**src/rtl/spi_slave_param_pkg.sv**
```systemverilog
// spi_slave_param shared definitions:
// SPI mode encodings and the core FSM states.
package spi_pkg;

    localparam logic [1:0] MODE0 = 2'b00;
    localparam logic [1:0] MODE1 = 2'b01;
    localparam logic [1:0] MODE2 = 2'b10;
    localparam logic [1:0] MODE3 = 2'b11;

    typedef enum logic {
        IDLE   = 1'b0,
        ACTIVE = 1'b1
    } state_e;

    function automatic logic [1:0] mode_of(input int cpol, input int cpha);
        return {cpol != 0, cpha != 0};
    endfunction

    // sck level seen right after a sample edge
    function automatic logic sample_level(input logic [1:0] mode);
        return (mode == MODE0) || (mode == MODE3);
    endfunction

endpackage

```
**src/rtl/spi_slave_param_if.sv**
```systemverilog
// Register-side bus of the SPI slave:
// TX holding handshake, RX word strobe and status pulses.
interface spi_slave_param_if #(
    parameter int WIDTH = 32
);
    logic [WIDTH-1:0] tx_data;
    logic             tx_valid;
    logic             tx_ready;
    logic [WIDTH-1:0] rx_data;
    logic             rx_valid;
    logic             tx_underrun;
    logic             frame_abort;
    logic             busy;

    modport master (
        output tx_data, tx_valid,
        input  tx_ready, rx_data, rx_valid,
        input  tx_underrun, frame_abort, busy
    );

    modport slave (
        input  tx_data, tx_valid,
        output tx_ready, rx_data, rx_valid,
        output tx_underrun, frame_abort, busy
    );
endinterface

```
**src/rtl/spi_slave_param_sync_edge.sv**
```systemverilog
// Multi-flop synchroniser for an async pin with
// rise/fall pulses from last stage vs one extra copy.
module spi_sync_edge #(
    parameter int STAGES = 2,
    parameter bit INIT   = 1'b0
) (
    input  logic clk,
    input  logic rst_n,
    input  logic d,
    output logic q,
    output logic rise,
    output logic fall
);
    logic [STAGES-1:0] sync_q, sync_d;
    logic              last_q, last_d;

    always_comb begin
        sync_d = {sync_q[STAGES-2:0], d};
        last_d = sync_q[STAGES-1];
    end

    always_ff @(posedge clk) begin
        if (!rst_n) begin
            sync_q <= {STAGES{INIT}};
            last_q <= INIT;
        end else begin
            sync_q <= sync_d;
            last_q <= last_d;
        end
    end

    assign q    = sync_q[STAGES-1];
    assign rise = q & ~last_q;
    assign fall = ~q & last_q;
endmodule

```
**src/rtl/spi_slave_param.sv**
```systemverilog
// Parametrised SPI slave: any CPOL/CPHA, WIDTH-bit words,
// back-to-back words per select, TX holding register.
module spi_slave_param
    import spi_pkg::*;
#(
    parameter int WIDTH       = 32,
    parameter int CPOL        = 0,
    parameter int CPHA        = 0,
    parameter int LSB_FIRST   = 1,
    parameter int SYNC_STAGES = 2
) (
    input  logic                clk,
    input  logic                rst_n,
    input  logic                sck,
    input  logic                mosi,
    input  logic                enable,
    output logic                miso,
    spi_slave_param_if.slave    bus
);
    localparam int         CW         = $clog2(WIDTH);
    localparam logic       SAMPLE_LVL = sample_level(mode_of(CPOL, CPHA));
    localparam logic [CW-1:0] LAST    = CW'(WIDTH - 1);

    logic sck_lvl, sck_rise, sck_fall;
    logic en_lvl, en_rise, en_fall;
    logic [SYNC_STAGES-1:0] mosi_sync_q, mosi_sync_d;
    logic mosi_s, sample_edge, shift_edge, start, wrap;

    state_e           state_q, state_d;
    logic [CW-1:0]    cnt_q, cnt_d;
    logic [WIDTH-1:0] rx_sh_q, rx_sh_d, rx_next;
    logic [WIDTH-1:0] tx_sh_q, tx_sh_d;
    logic [WIDTH-1:0] hold_q, hold_d;
    logic             hold_full_q, hold_full_d;
    logic             skip_q, skip_d;
    logic [WIDTH-1:0] rx_data_q, rx_data_d;
    logic             rx_valid_q, rx_valid_d;
    logic             underrun_q, underrun_d;
    logic             abort_q, abort_d;

    spi_sync_edge #(.STAGES(SYNC_STAGES), .INIT(CPOL != 0)) u_sck (
        .clk(clk), .rst_n(rst_n), .d(sck),
        .q(sck_lvl), .rise(sck_rise), .fall(sck_fall)
    );

    spi_sync_edge #(.STAGES(SYNC_STAGES), .INIT(1'b0)) u_en (
        .clk(clk), .rst_n(rst_n), .d(enable),
        .q(en_lvl), .rise(en_rise), .fall(en_fall)
    );

    assign mosi_s      = mosi_sync_q[SYNC_STAGES-1];
    assign sample_edge = (sck_rise | sck_fall) & (sck_lvl == SAMPLE_LVL);
    assign shift_edge  = (sck_rise | sck_fall) & (sck_lvl != SAMPLE_LVL);

    always_comb begin
        mosi_sync_d = {mosi_sync_q[SYNC_STAGES-2:0], mosi};
        state_d     = state_q;
        cnt_d       = cnt_q;
        rx_sh_d     = rx_sh_q;
        tx_sh_d     = tx_sh_q;
        hold_d      = hold_q;
        hold_full_d = hold_full_q;
        skip_d      = skip_q;
        rx_data_d   = rx_data_q;
        rx_valid_d  = 1'b0;
        underrun_d  = 1'b0;
        abort_d     = 1'b0;
        start       = 1'b0;
        wrap        = 1'b0;
        rx_next     = (LSB_FIRST != 0) ? {mosi_s, rx_sh_q[WIDTH-1:1]}
                                       : {rx_sh_q[WIDTH-2:0], mosi_s};
        if (bus.tx_valid && !hold_full_q) begin
            hold_d      = bus.tx_data;
            hold_full_d = 1'b1;
        end
        unique case (state_q)
            IDLE: begin
                if (en_rise) begin
                    state_d = ACTIVE;
                    start   = 1'b1;
                end
            end
            ACTIVE: begin
                if (en_fall) begin
                    state_d = IDLE;
                    cnt_d   = '0;
                    skip_d  = 1'b0;
                    abort_d = (cnt_q != '0);
                end else begin
                    if (shift_edge) begin
                        if (skip_q) skip_d = 1'b0;
                        else if (LSB_FIRST != 0) tx_sh_d = tx_sh_q >> 1;
                        else tx_sh_d = tx_sh_q << 1;
                    end
                    if (sample_edge) begin
                        rx_sh_d = rx_next;
                        if (cnt_q == LAST) begin
                            cnt_d      = '0;
                            rx_data_d  = rx_next;
                            rx_valid_d = 1'b1;
                            start      = 1'b1;
                            wrap       = 1'b1;
                        end else begin
                            cnt_d = cnt_q + 1'b1;
                        end
                    end
                end
            end
        endcase
        // A wrap in CPHA=0 lands before the last bit's trailing edge, which must not shift
        if (start) begin
            skip_d = (CPHA != 0) || wrap;
            if (hold_full_q) begin
                tx_sh_d     = hold_q;
                hold_full_d = 1'b0;
            end else begin
                tx_sh_d    = '0;
                underrun_d = 1'b1;
            end
        end
    end

    always_ff @(posedge clk) begin
        if (!rst_n) begin
            mosi_sync_q <= '0;
            state_q     <= IDLE;
            cnt_q       <= '0;
            rx_sh_q     <= '0;
            tx_sh_q     <= '0;
            hold_q      <= '0;
            hold_full_q <= 1'b0;
            skip_q      <= 1'b0;
            rx_data_q   <= '0;
            rx_valid_q  <= 1'b0;
            underrun_q  <= 1'b0;
            abort_q     <= 1'b0;
        end else begin
            mosi_sync_q <= mosi_sync_d;
            state_q     <= state_d;
            cnt_q       <= cnt_d;
            rx_sh_q     <= rx_sh_d;
            tx_sh_q     <= tx_sh_d;
            hold_q      <= hold_d;
            hold_full_q <= hold_full_d;
            skip_q      <= skip_d;
            rx_data_q   <= rx_data_d;
            rx_valid_q  <= rx_valid_d;
            underrun_q  <= underrun_d;
            abort_q     <= abort_d;
        end
    end

    assign miso = (state_q == ACTIVE) &
                  ((LSB_FIRST != 0) ? tx_sh_q[0] : tx_sh_q[WIDTH-1]);

    assign bus.tx_ready    = ~hold_full_q;
    assign bus.rx_data     = rx_data_q;
    assign bus.rx_valid    = rx_valid_q;
    assign bus.tx_underrun = underrun_q;
    assign bus.frame_abort = abort_q;
    assign bus.busy        = en_lvl;
endmodule

```
**src/flat_wrapper.sv**
```systemverilog
// flat-port wrapper written by rule: the top's interface ports become plain ports
module spi_slave_param_flat import spi_pkg::*;
#(
    parameter int WIDTH       = 32,
    parameter int CPOL        = 0,
    parameter int CPHA        = 0,
    parameter int LSB_FIRST   = 1,
    parameter int SYNC_STAGES = 2
)
  (clk, rst_n, sck, mosi, enable, miso, bus_tx_data, bus_tx_valid, bus_tx_ready, bus_rx_data, bus_rx_valid, bus_tx_underrun, bus_frame_abort, bus_busy);
  spi_slave_param_if #(.WIDTH(WIDTH)) bus_i ();
  input  logic clk;
  input  logic rst_n;
  input  logic sck;
  input  logic mosi;
  input  logic enable;
  output logic miso;
  input wire logic [$bits(bus_i.tx_data)-1:0] bus_tx_data;
  input wire logic [$bits(bus_i.tx_valid)-1:0] bus_tx_valid;
  output wire logic [$bits(bus_i.tx_ready)-1:0] bus_tx_ready;
  output wire logic [$bits(bus_i.rx_data)-1:0] bus_rx_data;
  output wire logic [$bits(bus_i.rx_valid)-1:0] bus_rx_valid;
  output wire logic [$bits(bus_i.tx_underrun)-1:0] bus_tx_underrun;
  output wire logic [$bits(bus_i.frame_abort)-1:0] bus_frame_abort;
  output wire logic [$bits(bus_i.busy)-1:0] bus_busy;
  assign bus_i.tx_data = bus_tx_data;
  assign bus_i.tx_valid = bus_tx_valid;
  assign bus_tx_ready = bus_i.tx_ready;
  assign bus_rx_data = bus_i.rx_data;
  assign bus_rx_valid = bus_i.rx_valid;
  assign bus_tx_underrun = bus_i.tx_underrun;
  assign bus_frame_abort = bus_i.frame_abort;
  assign bus_busy = bus_i.busy;
  spi_slave_param #(.WIDTH(WIDTH), .CPOL(CPOL), .CPHA(CPHA), .LSB_FIRST(LSB_FIRST), .SYNC_STAGES(SYNC_STAGES)) u_core (.clk(clk), .rst_n(rst_n), .sck(sck), .mosi(mosi), .enable(enable), .miso(miso), .bus(bus_i));
endmodule
```
**config.mk**
```make
export PLATFORM = ihp-sg13g2
export DESIGN_NAME = spi_slave_param_flat
export DESIGN_NICKNAME = d
export VERILOG_FILES = /design/src/rtl/spi_slave_param_pkg.sv /design/src/rtl/spi_slave_param_if.sv /design/src/rtl/spi_slave_param_sync_edge.sv /design/src/rtl/spi_slave_param.sv /design/src/flat_wrapper.sv
export SDC_FILE = /design/constraint.sdc
export NUM_CORES = 1
export LEC_CHECK = 0
export BUFFER_PORTS_ARGS = -buffer_cell sg13g2_buf_2
export CAP_MARGIN = 40
export CORE_AREA = 18 18 194 197
export DETAILED_ROUTE_END_ITERATION = 7
export DIE_AREA = 0 0 212 215
export GPL_ROUTABILITY_DRIVEN = 0
export GPL_TIMING_DRIVEN = 0
export SYNTH_ARGS = -nofsm -noshare
export SYNTH_HDL_FRONTEND = slang
export SYNTH_HIERARCHICAL = 1
export SYNTH_SLANG_ARGS = --single-unit
```
**constraint.sdc**
```tcl
create_clock -name clk -period 3.15 [get_ports clk]
set_input_delay 0.1575 -clock clk [delete_from_list [all_inputs] [get_ports clk]]
set_output_delay 0.1575 -clock clk [all_outputs]
set_load 0.02 [all_outputs]
```
* Yosys cells after proc, flatten, opt, wreduce, memory -nomap -nowiden *
Cells that the tools add are included.

word-level totals
  register bits = 147
  input port bits = 38
  memories kept = 0
  bits in latches = 0
  memory bits (writable) = 0
  bits in read-only memories = 0

operators by class
  shift-type cells = 0
  reductions and logical operators = 14
  divide/modulo/power cells = 0
  add/subtract/negate cells = 1
  mux-type cells = 25
  multipliers = 0
  equal/unequal tests = 3
  bitwise operators = 15
  $lt $le $gt $ge = 0

operators by type and width
  operator               number
  $mux W32               6
  $mux W5                3
  $mux W1                14
  $reduce_and A4 Y1      2
  $and A1 B1 Y1          7
  $not A1 Y1             7
  $reduce_and A2 Y1      3
  $reduce_and A3 Y1      2
  $reduce_bool A2 Y1     3
  $add A5 B1 Y5 const B  1
  $eq A5 B5 Y1 const B   1
  $reduce_bool A5 Y1     1
  $pmux W1 S2            2
  $reduce_bool A3 Y1     1
  $ne A2 B1 Y1 const B   1
  $ne A2 B2 Y1 const B   1
  $logic_and A1 B1 Y1    1
  $logic_not A1 Y1       1
  $or A1 B1 Y1           1

* Longest topological paths before layout *
Gate-level depths: netlist of the first run.

  word-level depth = 9
  gate-level depth with buffers = 11
  gate-level depth less buffers = 6

* Modules after synthesis *
The synthesis of the first run kept the hierarchy.

modules (own cells, without submodules)
  module           sequential area each (um2)  cells each  area each (um2)  instances
  spi_slave_param  6858.4                      662         11398.0          1
  spi_sync_edge    147.0                       9           206.8            2

* Worst setup path after synthesis of the first run *
OpenSTA, ideal clock, no wires.

  path type = register to register
  start = reg u_core.u_sck.sync_q[1]
  end = reg u_core.tx_sh_q[0]
  cell stages (with the launch flop) = 11
  slack = 1.821 ns
  required time = 3.012 ns
  arrival time = 1.191 ns
  cell sequence = dfrbpq_1 nor2b_2 o21ai_1 buf_4 or3_1 buf_4 o21ai_1 buf_4 buf_8 nand3_1 a221oi_1

RTL lines
  element                                         line                                          source
  start: declaration                              spi_slave_param_sync_edge.sv:14               logic [STAGES-1:0] sync_q, sync_d;
  start signal: assignment                        spi_slave_param_sync_edge.sv:24               sync_q <= {STAGES{INIT}};
  start signal: assignment                        spi_slave_param_sync_edge.sv:27               sync_q <= sync_d;
  $and A1 B1 Y1 (*)                               spi_slave_param_sync_edge.sv:33               assign rise = q & ~last_q;
  named net u_core.sck_rise                       spi_slave_param.sv:24                         logic sck_lvl, sck_rise, sck_fall;
  $or A1 B1 Y1 (*)                                spi_slave_param.sv:52, spi_slave_param.sv:53
  $and A1 B1 Y1                                   spi_slave_param.sv:52                         assign sample_edge = (sck_rise | sck_fall) & (sck_lvl == SAMPLE_LVL);
  $mux W1 (2 in a row)                            n/a
  $pmux W1 S2                                     spi_slave_param.sv:76                         unique case (state_q)
  $ne A2 B2 Y1 (no line) (tied with other cells)  n/a
  $reduce_and A4 Y1 (no line)                     n/a
  end signal: assignment                          spi_slave_param.sv:142                        tx_sh_q <= tx_sh_d;
  end: declaration                                spi_slave_param.sv:32                         logic [WIDTH-1:0] tx_sh_q, tx_sh_d;

Mark *: on every way through the listed nets, which the timed path passes. The rest lies on a longest branch.
A chain may end at the register's enable or synchronous reset.

* Worst setup path in the final report of the first run *
  start = reg u_core.u_sck.sync_q[1]
  end = reg u_core.tx_sh_q[11]

The elaborated chain is that of the path after synthesis.

==> results of run 1 <==
==> layout by cell type, fill, tap and decap left out, types with 16 or more instances in the layout <==
| cell type | count |
|---|---|
| nand2_1 | 75 |
| buf_8 | 39 |
| a221oi_1 | 29 |
| buf_16 | 16 |
| nand2b_1 | 33 |
| tiehi | 146 |
| buf_2 | 85 |
| a21oi_1 | 99 |
| dlygate4sd3_1 | 38 |
| buf_1 | 80 |
| nand3_1 | 34 |
| o21ai_1 | 37 |
| dfrbpq_1 | 146 |
| nor2_1 | 70 |
| inv_1 | 79 |
==> critical path, delay by kind of cell, from the launching register on <==
kind                   cells  cell delay, ns
AOI/OAI and AO/OA          4            0.45
buffers and inverters      8            1.05
DFF                        1            0.23
and+or+nand+nor            2            0.15
==> layout make-up <==
class	instances	share of cell area (%)
Sequential cell	146	44.5
Multi-Input combinational cell	412	23.3
Timing Repair Buffer	160	10.2
Clock buffer	49	9.36
Tie cell	146	6.59
Buffer	54	3.39
Inverter	65	2.20
Clock inverter	14	0.474
==> kinds of logic after synthesis <==
group	after synthesis	synth area share, %
AO/OA/AOI/OAI	167	14.2
XOR/XNOR	3	0.369
buffers and inverters	119	7.60
flip-flops	146	60.6
multiplexers	4	0.614
other	3	0.184
AND/OR/NAND/NOR	238	16.5
==> synth_stat cells, types with 3 or more instances <==
cell type and instances:
a21oi_1 99, a221oi_1 29, and2_1 8, buf_1 33
buf_2 10, buf_4 5, buf_8 6, dfrbpq_1 146
inv_1 65, mux2_1 4, nand2_1 75, nand2b_1 33
nand3_1 34, nor2_1 70, nor2b_2 4, nor3_1 4
o21ai_1 37, tiehi 3
==> layer usage <==
layer | part of all wire [%] | routed length [µm] | vias up
Metal1 | - | - | 2951
Metal2 | 54 | 11900 | 2352
Metal3 | 44 | 9720 | 72
Metal4 | 2.0 | 452 | 0
Metal5 | 0 | 0 | -
==> through the flow <==
stage / cells / hold WS [ns] / power (mW) / utilization [%] / setup WS, ns
floorplan: 823 / 0.244 / 2.72 / - / 1.82
global placement: 898 / 0.251 / 2.77 / 43.3 / 1.61
detailed placement: 945 / 0.252 / 2.78 / 44.4 / 1.11
CTS: 1046 / 0.182 / 5.00 / 51.5 / 1.09
global route: 1046 / 0.192 / 5.12 / 51.5 / 0.941
finish: 1046 / 0.208 / 4.98 / 51.5 / 1.12
==> flip-flops by register name (all words and copies together), names as in the netlist <==
register                count
u_core/bus.frame_abort      1
u_core/bus.rx_data         32
u_core/bus.rx_valid         1
u_core/bus.tx_underrun      1
u_core/cnt_q                5
u_core/hold_full_q          1
u_core/hold_q              32
u_core/mosi_sync_q          2
u_core/rx_sh_q             31
u_core/skip_q               1
u_core/state_q              1
u_core/tx_sh_q             32
u_core/u_en/last_q          1
u_core/u_en/sync_q          2
u_core/u_sck/last_q         1
u_core/u_sck/sync_q         2
==> power groups by stage <==
| stage | combinational (mW) | sequential (mW) | clock, mW |
|---|---|---|---|
| floorplan | 0.112 | 2.61 | 0 |
| global placement | 0.155 | 2.61 | 0 |
| detailed placement | 0.171 | 2.61 | 0 |
| CTS | 0.200 | 2.59 | 2.21 |
| global route | 0.228 | 2.60 | 2.30 |
| finish | 0.203 | 2.59 | 2.18 |
==> what timing repair did <==
item,in CTS,in global routing
setup buffers,0,0
hold buffers,38,0
endpoints found under the setup margin,0,0
hold endpoints to repair,39,0
resized for setup,0,0
==> worst max path at each step <==
stage	start	endpoint	slack (ns)	cells after the start
after floorplan	u_core/u_sck/sync_q[1]$_SDFF_PN0_	u_core/tx_sh_q[0]$_SDFFE_PN0P_	1.82	10
after global placement	u_core/u_sck/sync_q[1]$_SDFF_PN0_	u_core/tx_sh_q[21]$_SDFFE_PN0P_	1.61	9
after detailed placement	u_core/u_sck/sync_q[1]$_SDFF_PN0_	u_core/tx_sh_q[11]$_SDFFE_PN0P_	1.11	14
after CTS	u_core/u_sck/sync_q[1]$_SDFF_PN0_	u_core/tx_sh_q[11]$_SDFFE_PN0P_	1.09	14
after global routing	u_core/u_sck/sync_q[1]$_SDFF_PN0_	u_core/tx_sh_q[11]$_SDFFE_PN0P_	0.94	14
final	u_core/u_sck/sync_q[1]$_SDFF_PN0_	u_core/tx_sh_q[11]$_SDFFE_PN0P_	1.12	14
==> results_dict.tcl, run 1 <==
set metrics [dict create \
    seq_area_um2 7150 \
    use_metal4_pct 0.119 \
    syn_area_per_cell_um2 17.4 \
    sequentialPowerShare_pct 52.1 \
    dp_hpwl_mm 16.4 \
    die_height_um 215 \
    synth_area_leaders "dfrbpq_1 (61%), a21oi_1 (7.6%), nand2_1 (4.6%)" \
    overflow 0 \
    setup_viol 0 \
    n_tap_cell 0 \
    grt_pass1_wl_mm 35.6 \
    crit_path_max_fanout 8 \
    grt_pass1_vias 5781 \
    hold_viol 0 \
    dpl_cell_area_um2 13900 \
    synth-seq-cells 146 \
    hold_depth 5 \
    r2r_end "u_core/tx_sh_q[11]$_SDFFE_PN0P_" \
    drv_fanout 1 \
    nFillCells 1742 \
    clock_latency_ns 0.37 \
    hold_class "input pin to flop" \
    use_metal2_pct 16.9 \
    critPathCaptureType "flop" \
    reg2reg_from "u_core/u_sck/sync_q[1]$_SDFF_PN0_" \
    drt_iter0_drc 214 \
    max_stage_delay_ns 0.23 \
    stdcell_area_um2 16100 \
    setup_tns_ns 0 \
    synth_ff_type "dfrbpq_1" \
    crit_slowest_cell "dfrbpq_1" \
    timing.final.crit_share_pct 64.4 \
    wl_per_cell_um 21.1 \
    violations "max-fanout violations" \
    multiInputGateArea_um2 3740 \
    clock_path_buffers 3 \
    cp_cell_sequence "nor2b_2 -> o21ai_1 -> buf_4 -> nor3_2 -> buf_8 -> buf_1 -> a221oi_1 -> buf_2 -> buf_8 -> buf_1 -> buf_8 -> buf_1 -> a21oi_1 -> a221oi_1" \
    cts_tree "done" \
    clockRootBuffer "buf_8" \
    first_pass_iters 4 \
    p_clk_share_pct 43.8 \
    max_slew.worst_pin.slew_ns 0.315 \
    r2r_setup_slack_ns 1.12 \
    drc 0 \
    cap_violations 0 \
    min_period_ns 2.03 \
    min_from "bus_tx_valid" \
    grt_max_degree 17 \
    required_ns 3.38 \
    clock_sinks 146 \
    n_antenna_cell 0 \
    rsz0062_at_grt "no" \
    core_area_um2 31200 \
    intPower_mw 4.19 \
    fin_skew_ns 0.00421 \
    cp.arrival_ns 2.25 \
    die_area_um2 45600 \
    portBuffers 75 \
    drive_above_1_share_pct 14.5 \
    power.switching_mw 0.788 \
    ant_nets 0 \
    netlist_area_um2 11800 \
    routed_via_density 5.14 \
    maxSlewViolCount 0 \
    fin_nets 1072 \
    start_util_pct 37.8 \
    area_delta_synth_final_pct 36.1 \
    vdd_ir_drop_max_mv 4.31 \
    status "finished with violations" \
    start_kind "flop" \
    routed_wirelength_mm 22.1 \
    slew-limit-headroom_pct 87.4 \
    p_per_area_nw_per_um2 310 \
    synth_top_area_share_pct 60.6 \
    grt_busiest_layer "Metal2" \
    p_leak_nw 1050 \
    clkSlewWorstSetupHoldPaths_ns 0.03 \
    die_w_um 212 \
    p_sw_share_pct 15.8 \
    fmax_ghz 0.493 \
    htreeDepth 5 \
    min_to "u_core/hold_q[25]$_SDFFE_PN0P_" \
    io_pins 76 \
    critPathKind "flop to flop" \
    ys_seq_area_share_pct 60.6 \
    p_comb_share_pct 4.1 \
    use_metal3_pct 10.6 \
    yosysUniqueCellTypes 29 \
    numCtsBuffers 49 \
    syn_inst 680 \
    rows 47 \
    rr_worst_depth 14 \
    antenna_found_initial 0 \
    vias 5375 \
    grtUsageTotal_pct 6.72 \
    synth_area_leader_cell "dfrbpq_1" \
    yosysWarningCount 6 \
]
Note: power is estimated with default switching activity, not from simulation.
==> run 2: changes to the inputs <==
- clock period: 3.15 -> 2 ns (I/O delays scaled with it)
==> results_dict.tcl, run 2 (same netlist as run 1, synthesis figures left out) <==
set metrics [dict create \
    drt_iter0_drc 220 \
    numCtsBuffers 49 \
    post-cts-setup-buffers 0 \
    maxSlewViolCount 0 \
    violations "max-fanout violations" \
    crit_path_max_fanout 8 \
    cp_num_buf_inv 8 \
    htreeDepth 5 \
    power.total_mw 7.84 \
    finalWorstSetupSlack_ns 0.198 \
    critPathCaptureType "flop" \
    start_util_pct 37.8 \
    dp_hpwl_mm 16.4 \
    layout_common_cells "tiehi (146), dfrbpq_1 (145), a21oi_1 (99)" \
    crit_slowest_cell "dfrbpq_2" \
    hold_slack_ns 0.151 \
    clockRootBuffer "buf_8" \
    critPathKind "flop to flop" \
    cp_cell_sequence "nor2b_2 -> o21ai_1 -> buf_4 -> nor3_2 -> buf_8 -> buf_2 -> a221oi_1 -> buf_2 -> buf_8 -> buf_2 -> buf_4 -> buf_1 -> a221oi_1" \
    io_pins 76 \
    required_ns 2.22 \
    max_slew.worst_pin.slew_ns 0.315 \
    drv_fanout 1 \
    cap_violations 0 \
    grt_max_degree 17 \
    status "finished with violations" \
    p_leak_nw 1050 \
    first_pass_iters 4 \
    nFillCells 1743 \
    hold_viol 0 \
    p_per_area_nw_per_um2 487 \
    cp.arrival_ns 2.02 \
    area_delta_synth_final_pct 36.1 \
    grt_pass1_vias 5781 \
    slew-limit-headroom_pct 87.4 \
    pre_cts_ws_ns -0.0440 \
    drive_above_1_share_pct 14.9 \
    hold_class "input pin to flop" \
    min_period_ns 1.80 \
    layout_commonest_cell "tiehi" \
    clkSlewWorstSetupHoldPaths_ns 0.03 \
    fin_skew_ns 0.00444 \
    max_stage_delay_ns 0.22 \
    clock_sinks 146 \
    stdcell_area_um2 16100 \
    clock_path_buffers 3 \
    cts_tree "done" \
    core_area_um2 31200 \
    cp_top_family "buffers and inverters" \
    n_antenna_cell 0 \
    start_kind "flop" \
    die_area_um2 45600 \
    wl_per_cell_um 21.1 \
    n_tap_cell 0 \
    fin_nets 1072 \
    timing.final.crit_share_pct 90.1 \
    portBuffers 75 \
    routed_wirelength_mm 22.1 \
    vias 5366 \
    setup_viol 0 \
    antenna_found_initial 0 \
    rsz0062_at_grt "no" \
    overflow 0 \
    cpMostUsedCell "buf_2" \
    die_w_um 212 \
    ant_nets 0 \
    vdd_ir_drop_max_mv 6.79 \
    dpl_cell_area_um2 13900 \
    clock_latency_ns 0.37 \
    die_height_um 215 \
    rows 47 \
    fmax_ghz 0.555 \
    grtUsageTotal_pct 6.72 \
    routed_via_density 5.13 \
    drc 0 \
    grt_pass1_wl_mm 35.6 \
]
-- run 2: cell types whose count changed in the layout (fill, tap and decap cells not counted) --
cell,before,now
buf_2,85,88
dfrbpq_1,146,145
buf_1,80,77
dfrbpq_2,0,1
-- run 2: power breakdown --
group	internal (mW)	total (mW)	switching, mW
combinational	0.149	0.320	0.171
sequential	4.06	4.08	0.0275
clock	2.39	3.43	1.04
-- run 2: path summary, 6_finish.rpt --
path,startpoint,to,slack (ns),cells past startpoint
setup reg to reg,u_core/u_sck/sync_q[1]$_SDFF_PN0_,u_core/tx_sh_q[25]$_SDFFE_PN0P_,0.20,13
hold / removal,bus_tx_valid,u_core/hold_q[25]$_SDFFE_PN0P_,0.15,5
setup / recovery,u_core/u_sck/sync_q[1]$_SDFF_PN0_,u_core/tx_sh_q[25]$_SDFFE_PN0P_,0.20,13
hold reg to reg,u_core/mosi_sync_q[0]$_SDFF_PN0_,u_core/mosi_sync_q[1]$_SDFF_PN0_,0.26,1
-- run 2: stage by stage --
| stage | TNS [ns] | util, % | cells |
|---|---|---|---|
| floorplan | 0 | - | 823 |
| global placement | 0 | 43.3 | 898 |
| detailed placement | -0.0529 | 44.4 | 945 |
| CTS | 0 | 51.5 | 1046 |
| global route | 0 | 51.5 | 1046 |
| finish | 0 | 51.5 | 1046 |
-- run 2: repair_timing --
item                                   in CTS  in global routing
endpoints found under the hold margin      39                  0
gates resized for setup                     1                  3
setup endpoints to repair                   5                 23
hold buffers                               38                  0
-- run 2: worst register-to-register path: cells and delay by family, from the launching register on --
| kind | cells | stage delay (ns) |
|---|---|---|
| AO/OA/AOI/OAI | 3 | 0.35 |
| buffers and inverters | 8 | 0.87 |
| AND/OR/NAND/NOR | 2 | 0.21 |
| flip-flops | 1 | 0.22 |
-- run 2: area by class of cell --
type                            instances  area, µm²  area share [%]
Clock buffer                           49       1500            9.35
Multi-Input combinational cell        412       3740            23.3
Clock inverter                         14       76.2           0.474
Timing Repair Buffer                  160       1650            10.2
Inverter                               65        354            2.20
Sequential cell                       146       7150            44.5
Buffer                                 54        544            3.39
Tie cell                              146       1060            6.59
-- run 2: routing by layer --
metal | track usage [%] | up-vias | wire, µm
Metal5 | 0 | - | 0
Metal4 | 0.119 | 0 | 443
Metal3 | 10.6 | 71 | 9720
Metal2 | 16.9 | 2345 | 11900
Metal1 | - | 2950 | -
==> run 3: changes to the inputs <==
- CORE_AREA: 18 18 194 197 -> 18 18 162 165
- DIE_AREA: 0 0 212 215 -> 0 0 180 183
- PLACE_DENSITY: not set -> 0.81
==> results_dict.tcl, run 3 (same netlist as run 1, synthesis figures left out) <==
set metrics [dict create \
    status "finished with violations" \
    violations "max-fanout violations" \
    drive_above_1_share_pct 14.9 \
    pre_cts_ws_ns -0.0190 \
    grt_pass1_vias 5734 \
    die_area_um2 32900 \
    overflow 0 \
    clkSlewWorstSetupHoldPaths_ns 0.03 \
    rsz0062_at_grt "no" \
    drv_fanout 1 \
    rr_worst_depth 14 \
    fin_skew_ns 0.00334 \
    max_slew.worst_pin.slew_ns 0.315 \
    fmax_ghz 0.546 \
    slew-limit-headroom_pct 87.5 \
    dpl_cell_area_um2 13900 \
    critPathCaptureType "flop" \
    cpMostUsedCell "buf_2" \
    grt_max_degree 17 \
    ant_nets 0 \
    start_util_pct 57.3 \
    layout_common_cells "tiehi (146), dfrbpq_1 (145), a21oi_1 (99)" \
    rows 38 \
    intPower_mw 6.59 \
    core_area_um2 20600 \
    p_per_area_nw_per_um2 486 \
    stdcell_area_um2 16100 \
    hold_viol 0 \
    clock_sinks 146 \
    clock_path_buffers 3 \
    setup_viol 0 \
    die_w_um 180 \
    wl_per_cell_um 21.7 \
    crit_path_max_fanout 8 \
    nFillCells 825 \
    reg2reg_from "u_core/u_sck/sync_q[1]$_SDFF_PN0_" \
    r2r_end "u_core/tx_sh_q[11]$_SDFFE_PN0P_" \
    cp.depth 14 \
    r2r_setup_slack_ns 0.17 \
    vdd_ir_drop_max_mv 7.67 \
    min_period_ns 1.83 \
    max_stage_delay_ns 0.21 \
    area_delta_synth_final_pct 36.1 \
    n_antenna_cell 0 \
    die_height_um 183 \
    timing.final.crit_share_pct 91.6 \
    vias 5491 \
    grt_pass1_wl_mm 36.6 \
    clock_latency_ns 0.36 \
    grtUsageTotal_pct 9.46 \
    cp.arrival_ns 2.04 \
    min_from "bus_tx_valid" \
    p_leak_nw 405 \
    n_tap_cell 0 \
    finalWorstSetupSlack_ns 0.168 \
    cp_cell_sequence "nor2b_2 -> o21ai_1 -> buf_4 -> nor3_2 -> buf_8 -> buf_2 -> a221oi_1 -> buf_2 -> buf_8 -> buf_2 -> buf_8 -> buf_2 -> a21oi_1 -> a221oi_1" \
    cp_top_family "buffers and inverters" \
    cts_tree "done" \
    p_sw_share_pct 15.7 \
    htreeDepth 5 \
    min_to "u_core/hold_q[24]$_SDFFE_PN0P_" \
    cap_violations 0 \
    sequentialPowerShare_pct 52.2 \
    numCtsBuffers 49 \
    routed_via_density 5.25 \
    cp_num_buf_inv 8 \
    maxSlewViolCount 0 \
    power.switching_mw 1.22 \
    p_comb_share_pct 4.1 \
    portBuffers 75 \
    fin_nets 1072 \
    io_pins 76 \
    dp_hpwl_mm 16.0 \
    crit_slowest_cell "dfrbpq_2" \
    hold_class "input pin to flop" \
    hold_slack_ns 0.167 \
    critPathKind "flop to flop" \
    drc 0 \
    routed_wirelength_mm 22.7 \
    start_kind "flop" \
    antenna_found_initial 0 \
    post-cts-setup-buffers 0 \
    first_pass_iters 5 \
    required_ns 2.21 \
    hold_depth 5 \
    p_clk_share_pct 43.6 \
    drt_iter0_drc 383 \
    layout_commonest_cell "tiehi" \
    clockRootBuffer "buf_8" \
]
run 3: stage by stage:
step	instances	util [%]	setup TNS, ns	total power [mW]
final	1046	78.0	0	7.82
after global routing	1046	78.0	0	8.03
after CTS	1045	77.9	0	7.83
after detailed placement	944	67.3	-0.0190	4.38
after global placement	898	65.6	0	4.35
after floorplan	823	-	0	4.28
run 3: worst max path at each step:
stage / slack (ns) / startpoint / endpoint
finish: 0.17 / u_core/u_sck/sync_q[1]$_SDFF_PN0_ / u_core/tx_sh_q[11]$_SDFFE_PN0P_
detailed placement: -0.02 / u_core/u_sck/sync_q[1]$_SDFF_PN0_ / u_core/tx_sh_q[11]$_SDFFE_PN0P_
floorplan: 0.67 / u_core/u_sck/sync_q[1]$_SDFF_PN0_ / u_core/tx_sh_q[0]$_SDFFE_PN0P_
global route: 0.04 / u_core/u_sck/sync_q[1]$_SDFF_PN0_ / u_core/tx_sh_q[11]$_SDFFE_PN0P_
global placement: 0.49 / u_core/u_sck/sync_q[1]$_SDFF_PN0_ / u_core/tx_sh_q[21]$_SDFFE_PN0P_
CTS: 0.04 / u_core/u_sck/sync_q[1]$_SDFF_PN0_ / u_core/tx_sh_q[11]$_SDFFE_PN0P_
run 3: power by group through the flow:
stage	clock network, mW	registers [mW]	logic, mW
3_3_place_gp	0	4.11	0.241
6_report	3.41	4.08	0.324
2_1_floorplan	0	4.11	0.176
4_1_cts	3.44	4.08	0.312
5_1_grt	3.58	4.09	0.360
3_5_place_dp	0	4.12	0.265
run 3: cell type report:
| class | count | area (µm²) | share of cell area [%] |
|---|---|---|---|
| multi-input cells | 412 | 3740 | 23.3 |
| repair buffers | 160 | 1650 | 10.2 |
| plain buffers | 54 | 544 | 3.39 |
| flip-flops and latches | 146 | 7150 | 44.5 |
| inverters | 65 | 354 | 2.20 |
| clock buffers | 49 | 1500 | 9.35 |
| clock inverters | 14 | 76.2 | 0.474 |
| tie cells | 146 | 1060 | 6.59 |
run 3: repair_timing:
action	4_1_cts	5_1_grt
gates resized for setup	1	3
endpoints found under the setup margin	1	22
endpoints found under the hold margin	39	0
hold buffers	38	0
run 3: metal layers:
| metal | GRT usage, % | routed length (µm) | part of all wire (%) |
|---|---|---|---|
| Metal2 | 25.7 | 12800 | 57 |
| Metal3 | 13.4 | 9010 | 40 |
| Metal4 | 0.289 | 803 | 3.5 |
| Metal5 | 0 | 0 | 0 |
run 3: worst register-to-register path, stage by stage, from the launching register on:
cell      delay [ns]
dfrbpq_2        0.21
nor2b_2         0.09
o21ai_1         0.09
buf_4           0.13
nor3_2          0.04
buf_8           0.08
buf_2           0.11
a221oi_1        0.14
buf_2           0.13
buf_8           0.08
buf_2           0.13
buf_8           0.10
buf_2           0.12
a21oi_1         0.06
a221oi_1        0.16
